===== src/rtl/cla_pkg.sv =====
// Shared types and helpers for the pipelined carry-lookahead adder/subtractor.
package cla_pkg;

    localparam int CLA_WIDTH = 32;
    localparam int CLA_SEG_W = 8;
    localparam int CLA_MAX_W = 64;

    typedef logic [CLA_SEG_W-1:0] seg_t;

    // Per-stage control; the operand and partial-sum vectors shrink/grow per stage and live beside it.
    typedef struct packed {
        logic valid;
        logic carry;
        logic sign_a;
        logic sign_b;
    } stage_t;

    // Saturation bound for a w-bit result: max positive when sign=0, min negative when sign=1.
    function automatic logic [CLA_MAX_W-1:0] sat_val(input logic sign, input int unsigned w);
        logic [CLA_MAX_W-1:0] r;
        r = '0;
        for (int unsigned i = 0; i < CLA_MAX_W; i++) begin
            if (i + 1 < w) begin
                r[i] = ~sign;
            end else if (i + 1 == w) begin
                r[i] = sign;
            end
        end
        return r;
    endfunction

endpackage


===== src/rtl/cla_pipe_adder_if.sv =====
// Operand/result handshake bundle for cla_pipe_adder; slave is the adder, master the producer/consumer.
interface cla_pipe_adder_if
    import cla_pkg::*;
#(
    parameter int WIDTH = CLA_WIDTH
);
    logic             in_valid;
    logic             in_ready;
    logic [WIDTH-1:0] a_i;
    logic [WIDTH-1:0] b_i;
    logic             cin_i;
    logic             sub_i;
    logic             out_valid;
    logic             out_ready;
    logic [WIDTH-1:0] sum_o;
    logic             cout_o;
    logic             ovf_o;

    modport master (
        output in_valid, a_i, b_i, cin_i, sub_i, out_ready,
        input  in_ready, out_valid, sum_o, cout_o, ovf_o
    );

    modport slave (
        input  in_valid, a_i, b_i, cin_i, sub_i, out_ready,
        output in_ready, out_valid, sum_o, cout_o, ovf_o
    );
endinterface


===== src/rtl/cla_slice.sv =====
// Combinational SEG_W-bit carry-lookahead slice; carry out of the slice is G | (P & cin).
module cla_slice #(
    parameter int SEG_W = 8
) (
    input  logic [SEG_W-1:0] a_i,
    input  logic [SEG_W-1:0] b_i,
    input  logic             cin_i,
    output logic [SEG_W-1:0] s_o,
    output logic             g_o,
    output logic             p_o
);
    logic [SEG_W-1:0] g;
    logic [SEG_W-1:0] p;
    logic [SEG_W-1:0] c;
    logic             g_acc;
    logic             p_acc;

    assign g = a_i & b_i;
    assign p = a_i ^ b_i;

    // Each carry is the flattened sum-of-products over all lower generates, not a ripple chain.
    always_comb begin
        c     = '0;
        c[0]  = cin_i;
        g_acc = 1'b0;
        p_acc = 1'b1;
        for (int i = 0; i < SEG_W; i++) begin
            g_acc = g[i];
            p_acc = p[i];
            for (int j = i - 1; j >= 0; j--) begin
                g_acc = g_acc | (p_acc & g[j]);
                p_acc = p_acc & p[j];
            end
            if (i < SEG_W - 1) begin
                c[i + 1] = g_acc | (p_acc & cin_i);
            end
        end
        g_o = g_acc;
        p_o = p_acc;
    end

    assign s_o = p ^ c;
endmodule


===== src/rtl/cla_pipe_adder.sv =====
// Pipelined WIDTH-bit CLA adder/subtractor, one SEG_W slice per stage, carry registered between stages.
// Define CLA_SAT_EN to saturate the result on signed overflow (applied in the last stage).
module cla_pipe_adder
    import cla_pkg::*;
#(
    parameter int WIDTH = CLA_WIDTH,
    parameter int SEG_W = CLA_SEG_W
) (
    input logic             clk,
    input logic             rst_n,
    cla_pipe_adder_if.slave bus
);
    localparam int NSEG = WIDTH / SEG_W;

    if ((SEG_W < 1) || (SEG_W > WIDTH) || (WIDTH % SEG_W != 0)) begin : g_bad_cfg
        $error("cla_pipe_adder: WIDTH must be a positive multiple of SEG_W");
    end

    logic             en;
    logic [WIDTH-1:0] b_eff;
    logic             c_in;

    logic             out_vld_q;
    logic [WIDTH-1:0] sum_q;
    logic             cout_q;
    logic             ovf_q;

    // Subtraction as A + ~B + ~borrow, so the stages only ever add.
    assign b_eff = bus.sub_i ? ~bus.b_i : bus.b_i;
    assign c_in  = bus.sub_i ? ~bus.cin_i : bus.cin_i;

    assign en           = !out_vld_q || bus.out_ready;
    assign bus.in_ready = en;
    assign bus.out_valid = out_vld_q;
    assign bus.sum_o    = sum_q;
    assign bus.cout_o   = cout_q;
    assign bus.ovf_o    = ovf_q;

    for (genvar k = 0; k < NSEG; k++) begin : g_stage
        logic [SEG_W-1:0] sa;
        logic [SEG_W-1:0] sb;
        logic [SEG_W-1:0] s;
        logic             g;
        logic             p;
        logic             cout;
        stage_t           ctl;

        if (k == 0) begin : g_src
            assign sa  = bus.a_i[SEG_W-1:0];
            assign sb  = b_eff[SEG_W-1:0];
            assign ctl = '{valid: bus.in_valid, carry: c_in,
                           sign_a: bus.a_i[WIDTH-1], sign_b: b_eff[WIDTH-1]};
        end else begin : g_src
            assign sa  = g_stage[k-1].g_mid.a_rem_q[SEG_W-1:0];
            assign sb  = g_stage[k-1].g_mid.b_rem_q[SEG_W-1:0];
            assign ctl = g_stage[k-1].g_mid.ctl_q;
        end

        cla_slice #(.SEG_W(SEG_W)) u_slice (
            .a_i   (sa),
            .b_i   (sb),
            .cin_i (ctl.carry),
            .s_o   (s),
            .g_o   (g),
            .p_o   (p)
        );

        assign cout = g | (p & ctl.carry);

        if (k < NSEG - 1) begin : g_mid
            localparam int REM = WIDTH - (k + 1) * SEG_W;
            localparam int LOW = (k + 1) * SEG_W;

            stage_t           ctl_q;
            logic [REM-1:0]   a_rem_q;
            logic [REM-1:0]   b_rem_q;
            logic [LOW-1:0]   lo_q;
            logic [REM-1:0]   a_rem_d;
            logic [REM-1:0]   b_rem_d;
            logic [LOW-1:0]   lo_d;

            if (k == 0) begin : g_first
                assign a_rem_d = bus.a_i[WIDTH-1:SEG_W];
                assign b_rem_d = b_eff[WIDTH-1:SEG_W];
                assign lo_d    = s;
            end else begin : g_next
                assign a_rem_d = g_stage[k-1].g_mid.a_rem_q[REM+SEG_W-1:SEG_W];
                assign b_rem_d = g_stage[k-1].g_mid.b_rem_q[REM+SEG_W-1:SEG_W];
                assign lo_d    = {s, g_stage[k-1].g_mid.lo_q};
            end

            always_ff @(posedge clk) begin
                if (!rst_n) begin
                    ctl_q   <= '0;
                    a_rem_q <= '0;
                    b_rem_q <= '0;
                    lo_q    <= '0;
                end else if (en) begin
                    ctl_q   <= '{valid: ctl.valid, carry: cout,
                                 sign_a: ctl.sign_a, sign_b: ctl.sign_b};
                    a_rem_q <= a_rem_d;
                    b_rem_q <= b_rem_d;
                    lo_q    <= lo_d;
                end
            end
        end else begin : g_last
            logic [WIDTH-1:0] wrap_d;
            logic [WIDTH-1:0] sum_d;
            logic             ovf_d;

            if (k == 0) begin : g_only
                assign wrap_d = s;
            end else begin : g_join
                assign wrap_d = {s, g_stage[k-1].g_mid.lo_q};
            end

            assign ovf_d = (ctl.sign_a == ctl.sign_b) && (wrap_d[WIDTH-1] != ctl.sign_a);
`ifdef CLA_SAT_EN
            assign sum_d = ovf_d ? WIDTH'(sat_val(ctl.sign_a, WIDTH)) : wrap_d;
`else
            assign sum_d = wrap_d;
`endif

            always_ff @(posedge clk) begin
                if (!rst_n) begin
                    out_vld_q <= 1'b0;
                    sum_q     <= '0;
                    cout_q    <= 1'b0;
                    ovf_q     <= 1'b0;
                end else if (en) begin
                    out_vld_q <= ctl.valid;
                    sum_q     <= sum_d;
                    cout_q    <= cout;
                    ovf_q     <= ovf_d;
                end
            end
        end
    end
endmodule

===== src/flat_wrapper.sv =====
// flat-port wrapper written by rule: the top's interface ports become plain ports
module cla_pipe_adder_flat import cla_pkg::*;
#(
    parameter int WIDTH = CLA_WIDTH,
    parameter int SEG_W = CLA_SEG_W
)
  (clk, rst_n, bus_in_valid, bus_a_i, bus_b_i, bus_cin_i, bus_sub_i, bus_out_ready, bus_in_ready, bus_out_valid, bus_sum_o, bus_cout_o, bus_ovf_o);
  cla_pipe_adder_if #(.WIDTH(WIDTH)) bus_i ();
  input logic clk;
  input logic rst_n;
  input wire logic [$bits(bus_i.in_valid)-1:0] bus_in_valid;
  input wire logic [$bits(bus_i.a_i)-1:0] bus_a_i;
  input wire logic [$bits(bus_i.b_i)-1:0] bus_b_i;
  input wire logic [$bits(bus_i.cin_i)-1:0] bus_cin_i;
  input wire logic [$bits(bus_i.sub_i)-1:0] bus_sub_i;
  input wire logic [$bits(bus_i.out_ready)-1:0] bus_out_ready;
  output wire logic [$bits(bus_i.in_ready)-1:0] bus_in_ready;
  output wire logic [$bits(bus_i.out_valid)-1:0] bus_out_valid;
  output wire logic [$bits(bus_i.sum_o)-1:0] bus_sum_o;
  output wire logic [$bits(bus_i.cout_o)-1:0] bus_cout_o;
  output wire logic [$bits(bus_i.ovf_o)-1:0] bus_ovf_o;
  assign bus_i.in_valid = bus_in_valid;
  assign bus_i.a_i = bus_a_i;
  assign bus_i.b_i = bus_b_i;
  assign bus_i.cin_i = bus_cin_i;
  assign bus_i.sub_i = bus_sub_i;
  assign bus_i.out_ready = bus_out_ready;
  assign bus_in_ready = bus_i.in_ready;
  assign bus_out_valid = bus_i.out_valid;
  assign bus_sum_o = bus_i.sum_o;
  assign bus_cout_o = bus_i.cout_o;
  assign bus_ovf_o = bus_i.ovf_o;
  cla_pipe_adder #(.WIDTH(WIDTH), .SEG_W(SEG_W)) u_core (.clk(clk), .rst_n(rst_n), .bus(bus_i));
endmodule

===== config.mk =====
export PLATFORM = asap7
export DESIGN_NAME = cla_pipe_adder_flat
export DESIGN_NICKNAME = d
export VERILOG_FILES = /design/src/rtl/cla_pkg.sv /design/src/rtl/cla_pipe_adder_if.sv /design/src/rtl/cla_slice.sv /design/src/rtl/cla_pipe_adder.sv /design/src/flat_wrapper.sv
export SDC_FILE = /design/constraint.sdc
export NUM_CORES = 1
export LEC_CHECK = 0
export BUFFER_PORTS_ARGS = -buffer_cell BUFx3_ASAP7_75t_R
export CAP_MARGIN = 0
export CORE_MARGIN = 1
export CORE_UTILIZATION = 48
export CORNER = TC
export DETAILED_ROUTE_END_ITERATION = 10
export GPL_TIMING_DRIVEN = 0
export PLACE_DENSITY = 0.69
export SETUP_SLACK_MARGIN = 2.0
export SLEW_MARGIN = 40
export SYNTH_ARGS = -nofsm -noshare
export SYNTH_HDL_FRONTEND = slang
export SYNTH_SLANG_ARGS = --single-unit

===== constraint.sdc =====
# times in ps, capacitances in fF
create_clock -name clk -period 530 [get_ports clk]
set_input_delay 132.5 -clock clk [delete_from_list [all_inputs] [get_ports clk]]
set_output_delay 132.5 -clock clk [all_outputs]
set_load 0.5 [all_outputs]

# --- Yosys cells after proc, flatten, opt, wreduce, memory -nomap -nowiden ---
# Index checks and enable logic that the tools add are counted.
totals:
  ff_bits: 191
op_classes:
  n_eq_ne: 2
  mux: 2
  bitwise_logic: 414
  reduce_logical: 3
ops:
  columns: ["operator", "n"]
  rows:
  - ["$and 1x1->1", 256]
  - ["$or 1x1->1", 144]
  - ["$xor 8x8->8", 8]
  - ["$and 8x8->8", 4]
  - ["$mux 32", 1]
  - ["$not 32->32", 1]
  - ["$eq 1x1->1", 1]
  - ["$logic_and 1x1->1", 1]
  - ["$logic_not 1->1", 1]
  - ["$logic_or 1x1->1", 1]
  - ["$mux 1", 1]
  - ["$ne 1x1->1", 1]
  - ["$not 1->1", 1]

# --- Longest topological paths before layout ---
depth:
  depth_word: 12
  ltp_mapped: 10
  depth_no_buf: 10

# --- By module ---
# Synthesis repeated with hierarchy kept, for this count alone.
unflattened:
  cells_unflattened: 950
  area_unflattened_um2: 129.252
by_module_without_submodules:
  columns: ["mod", "n_inst", "cells_per_inst", "area_per_inst_um2", "seq_area_each_um2"]
  rows:
  - ["cla_pipe_adder", 1, 786, 108.082, 53.946]
  - ["cla_slice", 4, 41, 5.293, 0.000]

# --- Worst setup path after synthesis ---
# Ideal clock, no wire load.
synth_path:
  path_type: "input to register"
  from: "in bus_sub_i"
  to: "reg u_core.g_stage[0].g_mid.lo_q[1]"
  setup_time_ps: 20.1
  arrival_time_ps: 399.9
  required_ps: 509.9
  path_slack_ps: 109.9
  stages: 8
  n_path_buf: 3
  cell_sequence: "BUFx3 -> BUFx2 -> BUFx2 -> XNOR2x2 -> FAx1 -> XNOR2x2 -> XNOR2x2 -> OA211x2"
synth_via:
  elab_chain_len: 5
  word_cells_on_any_way: 7
  classes_between: "2 x mux; 5 x bitwise"
synth_lines:
  columns: ["item", "line", "text"]
  rows:
  - ["start: declaration", "flat_wrapper.sv:15", "input wire logic [$bits(bus_i.sub_i)-1:0] bus_sub_i;"]
  - ["$mux 32", "cla_pipe_adder.sv:29", "assign b_eff = bus.sub_i ? ~bus.b_i : bus.b_i;"]
  - ["$xor 8x8->8", "cla_slice.sv:19", "assign p = a_i ^ b_i;"]
  - ["$and 1x1->1", "cla_slice.sv:35", "c[i + 1] = g_acc | (p_acc & cin_i);"]
  - ["$or 1x1->1", "cla_slice.sv:35", null]
  - ["$xor 8x8->8 *", "cla_slice.sv:42", "assign s_o = p ^ c;"]
  - ["end signal: assignment", "cla_pipe_adder.sv:103", "lo_q <= lo_d;"]
  - ["end: declaration", "cla_pipe_adder.sv:77", "logic [LOW-1:0] lo_q;"]
# Every way passes the cells marked *; elsewhere a longest branch is shown, timed or not.
# A chain may end at the register's enable or synchronous reset.

# --- Final worst setup path ---
layout_path:
  from: "reg u_core.out_vld_q, in the netlist u_core.bus.out_valid"
  to: "out bus_in_ready"
layout_via:
  elab_chain_len: 2
layout_lines:
  columns: ["item", "line", "text"]
  rows:
  - ["start: declaration", "cla_pipe_adder.sv:23", "logic out_vld_q;"]
  - ["start signal: assignment", "cla_pipe_adder.sv:131", "out_vld_q <= ctl.valid;"]
  - ["$logic_not 1->1", "cla_pipe_adder.sv:32", "assign en = !out_vld_q || bus.out_ready;"]
  - ["$logic_or 1x1->1", "cla_pipe_adder.sv:32", null]
  - ["end: declaration", "flat_wrapper.sv:17", "output wire logic [$bits(bus_i.in_ready)-1:0] bus_in_ready;"]
# Every way passes these cells.

==> impl_summary.md <==
Placement
The wire-length estimate of the detail-placed layout is ~1.9 mm. The placed instance area is about 140 um2. During placement, the flow inserted port buffers numbering ~110. The global placement routability congestion is a little under 0.6.

The total placed cells including tap cells is 1149.

Timing
Setup violations remaining at the end of the flow were counted as 0. The final critical path time including I/O delays and setup is around 420 ps. The hold violation total from the final report came to 0. The final critical path takes up about four fifths of the cycle. Across the routed clock network, the largest skew measured is roughly 7.0 ps. The summed negative setup slack over all endpoints is 0 ps. The count of pins over their slew limit is 0.

Setup repair after global routing left no endpoint under its margin. At the pin with the least slew margin, the transition time is between 70 and 80 ps. Timing would allow up to about 2.4 GHz. The worst relative slew slack is roughly 77%.

Drt
The DRC violation count after routing is 0. The number of design-rule violations left by the first detailed-router iteration is roughly 280. The final route contains just over 8000 vias. The first TritonRoute pass finished after 4 iterations. After detailed routing, the average wire length per cell comes to between 2 and 2.5 um. After detailed routing, the number of vias per cell comes to 6.97. The wire length after detailed routing is between 2 and 2.5 mm. The wire length on M2 is between 1 and 1.5 mm.

The routed length on M4 is a little over 200 um. The final antenna-violating net count is 0. Detailed routing placed a total of ~1.2 mm of wire on M3.

Layout
The layout has 1329 filler cells. Summing all non-filler instances in the final layout gives an area of ~150 um2. The core utilization of the finished layout is between 50% and 60%. The antenna diode count is 0. After the flow finishes, the layout carries non-filler instances totaling between 1000 and 1500. The area growth from synthesis to layout is 14.5%.

The final layout contains approximately 1100 nets. The share of final-layout standard cells stronger than drive strength 1 is between 40 and 50%.

Pwr
The share of total power dissipated in combinational logic is around 17%. The total power is 0.988 mW. The proportion of power drawn by flip-flops and latches is between 40 and 50%. The internal power of the cells totals roughly 0.73 mW. The net switching component of the power is between 0.2 and 0.3 mW. The share of total power consumed by net switching is around 26%. Summed over all cells, the static leakage comes to between 100 and 150 nW.

The clock network is responsible for about 34% of the overall power. The maximum resistive drop on vdd is approximately 3900 uV. Power spread over the standard cell area amounts to 6790 nW/um2.

Logic synthesis
The top flip-flop cell by instance count after synthesis is DFFHQNx1_ASAP7_75t_R. In the synthesized netlist the async set-or-reset flop fraction comes to 0%. The number of warnings printed during yosys synthesis is 1. The number of instances in the synthesized netlist is between 900 and 1000. The net count of the mapped netlist is 1012.

The count of unique library cells instantiated by Yosys is 31. Sequential cells were found to cover between 40 and 50% of the synthesized design area. After synthesis the netlist holds a flip-flop and latch count of 185. A synthesized cell averages ~0.14 um2. The post-synthesis instance area is approximately 130 um2.

CTS
For the worst-skew pair, the clock arrives at the later sink with an insertion delay of 87 ps. The total clock buffers created by CTS is 17. The maximum count of clock buffers along a single path is 2. The number of buffers inserted by post-CTS setup repair is 0. The clock root buffer master is BUFx4_ASAP7_75t_R. The depth of the CTS H-tree is 4. Clock tree synthesis found a total of 185 sinks. Buffers inserted to repair hold after CTS numbered 0. The clock tree from TritonCTS is built.

The clock slew seen by the registers of the worst setup and hold paths is 16 ps. Gates resized during post-CTS repair numbered 0.

Floorplan
The vertical die dimension is roughly 18 um. The starting density of the core is 49.2%. The area of the die is 334 um2.

The core area is about 260 um2. The die boundary width is 18.3 um. The number of rows created at floorplan is 59. During I/O placement, the number of pins put on the boundary was between 100 and 150.

Hold path
The path class of the tightest hold or removal check is reg -> reg.

Critical path
The critical path contains buffers and inverters numbering 4 combined. The critical path's most frequent cell is BUFx2_ASAP7_75t_R. In this run the worst path has a maximum fanout of 10. The critical setup path kind is reg -> out.

Traced cell by cell, the critical path runs through NOR2x1, INVx1, BUFx2, BUFx2, BUFx3. The largest individual stage delay along the critical path comes from the cell DFFHQNx1_ASAP7_75t_R. The largest stage delay on the critical path is 57 ps.

At the worst endpoint, the required time is a little under 400 ps. Data arrives at the worst endpoint at 292 ps. The kind of cell adding the most delay to the critical path is buffers and inverters. The startpoint kind of the worst setup timing path is a flop. The critical path capture point type is a primary output.

Outcome
The run finished with clean final reports.

Global route
The total overflow left after global routing is 0. The via count of the first global-routing pass came to 7731. Global routing used 9.08% of the available tracks across all layers. Entering global routing, the biggest net connects 17 pins. The global-route wire length before repair is 3.89 mm.

Flow run
Across the run, the number of max-cap violations was 0.
==> final timing paths <==
path,from,endpoint,slack (ps),cells after the start
setup / recovery,u_core.bus.out_valid,bus_in_ready,105,5
hold / removal,u_core.g_stage[2].g_mid.ctl_q[3],u_core.bus.out_valid,67,2
setup reg to reg,u_core.g_stage[2].g_mid.b_rem_q[0],u_core.bus.sum_o[31],167,10
hold reg to reg,u_core.g_stage[2].g_mid.ctl_q[3],u_core.bus.out_valid,67,2
==> synth_stat cells (all sizes together), types with 2 or more instances <==
cell type    n  area [um2]
AND2        13        1.14
AND3         4       0.350
AND4         3       0.321
AO21        13        1.14
AO22         9        1.18
AO221        2       0.292
AOI21        3       0.350
BUF         67        4.93
DFFHQN     185        53.9
FA          16        3.27
INV        123        5.38
MAJ         15        1.97
NAND2      170        14.9
NOR2         6       0.525
OA21        16        1.63
OA211      178        20.8
OA22         3       0.437
OA222        2       0.350
OAI21        4       0.467
OR2         15        1.34
OR3          2       0.175
OR4          4       0.408
XNOR2       27        4.36
XOR2        43        6.90
==> routing by layer <==
layer	GRT usage (%)	vias to the layer above	part of all wire, %
M5	2.57	0	3.2
M4	2.66	73	8.1
M1	-	3283	-
M3	18.1	384	48
M6	0	0	0
M2	20.9	4497	40
M7	0	-	0
==> through the flow <==
step           setup slack [ps]  hold slack, ps
2_1_floorplan               110            66.1
3_3_place_gp               71.2            70.5
3_5_place_dp               69.2            70.4
4_1_cts                     106            67.3
5_1_grt                    93.4            68.8
6_report                    105            67.1
==> power by group through the flow <==
stage          Clock, mW  Combinational, mW  Sequential [mW]
3_5_place_dp           0              0.168            0.497
3_3_place_gp           0              0.167            0.497
5_1_grt            0.350              0.177            0.484
2_1_floorplan          0              0.133            0.495
6_report           0.336              0.169            0.483
4_1_cts            0.338              0.169            0.483
==> layout make-up <==
cell class                 instances  area (um2)  share of cell area [%]
sequential                       185        53.9                    37.1
clock inverter                    10        1.59                    1.09
clock buffer                      22        4.23                    2.91
inverter                         123        5.38                    3.70
buffer                            67        4.93                    3.39
multi-input combinational        551        62.8                    43.2
tap                              118        3.44                    2.36
timing repair buffer             105        9.19                    6.31
==> state kept, by name, summed over array words and instances (netlist names) <==
register                      flops
u_core.bus.cout_o                 1
u_core.g_stage.g_mid.lo_q        48
u_core.g_stage.g_mid.b_rem_q     48
u_core.bus.ovf_o                  1
u_core.bus.out_valid              1
u_core.g_stage.g_mid.ctl_q        6
u_core.g_stage.g_mid.a_rem_q     48
u_core.bus.sum_o                 32
==> cell usage in the layout, fill, tap and decap left out, types with 15 or more instances in the layout <==
master	n
BUFx10_ASAP7_75t_R	17
BUFx2_ASAP7_75t_R	67
BUFx3_ASAP7_75t_R	108
DFFHQNx1_ASAP7_75t_R	185
FAx1_ASAP7_75t_R	16
INVx1_ASAP7_75t_R	123
MAJx2_ASAP7_75t_R	15
NAND2x1_ASAP7_75t_R	170
OA211x2_ASAP7_75t_R	178
OA21x2_ASAP7_75t_R	16
XNOR2x2_ASAP7_75t_R	25
XOR2x2_ASAP7_75t_R	43
==> kinds of logic after synthesis <==
kind of cell,share of synthesized area (%)
AO/OA/AOI/OAI,21.4
XOR/XNOR,8.86
adder cells (fa/ha/maj),4.12
buffers and inverters,8.11
flip-flops,42.5
AND/OR/NAND/NOR,15.1
==> tightest hold or removal path: stages (launching register included) <==
cell,delay [ps]
DFFHQNx1_ASAP7_75t_R,49
INVx1_ASAP7_75t_R,11
OA21x2_ASAP7_75t_R,24
Note: power is estimated with default switching activity, not from simulation.
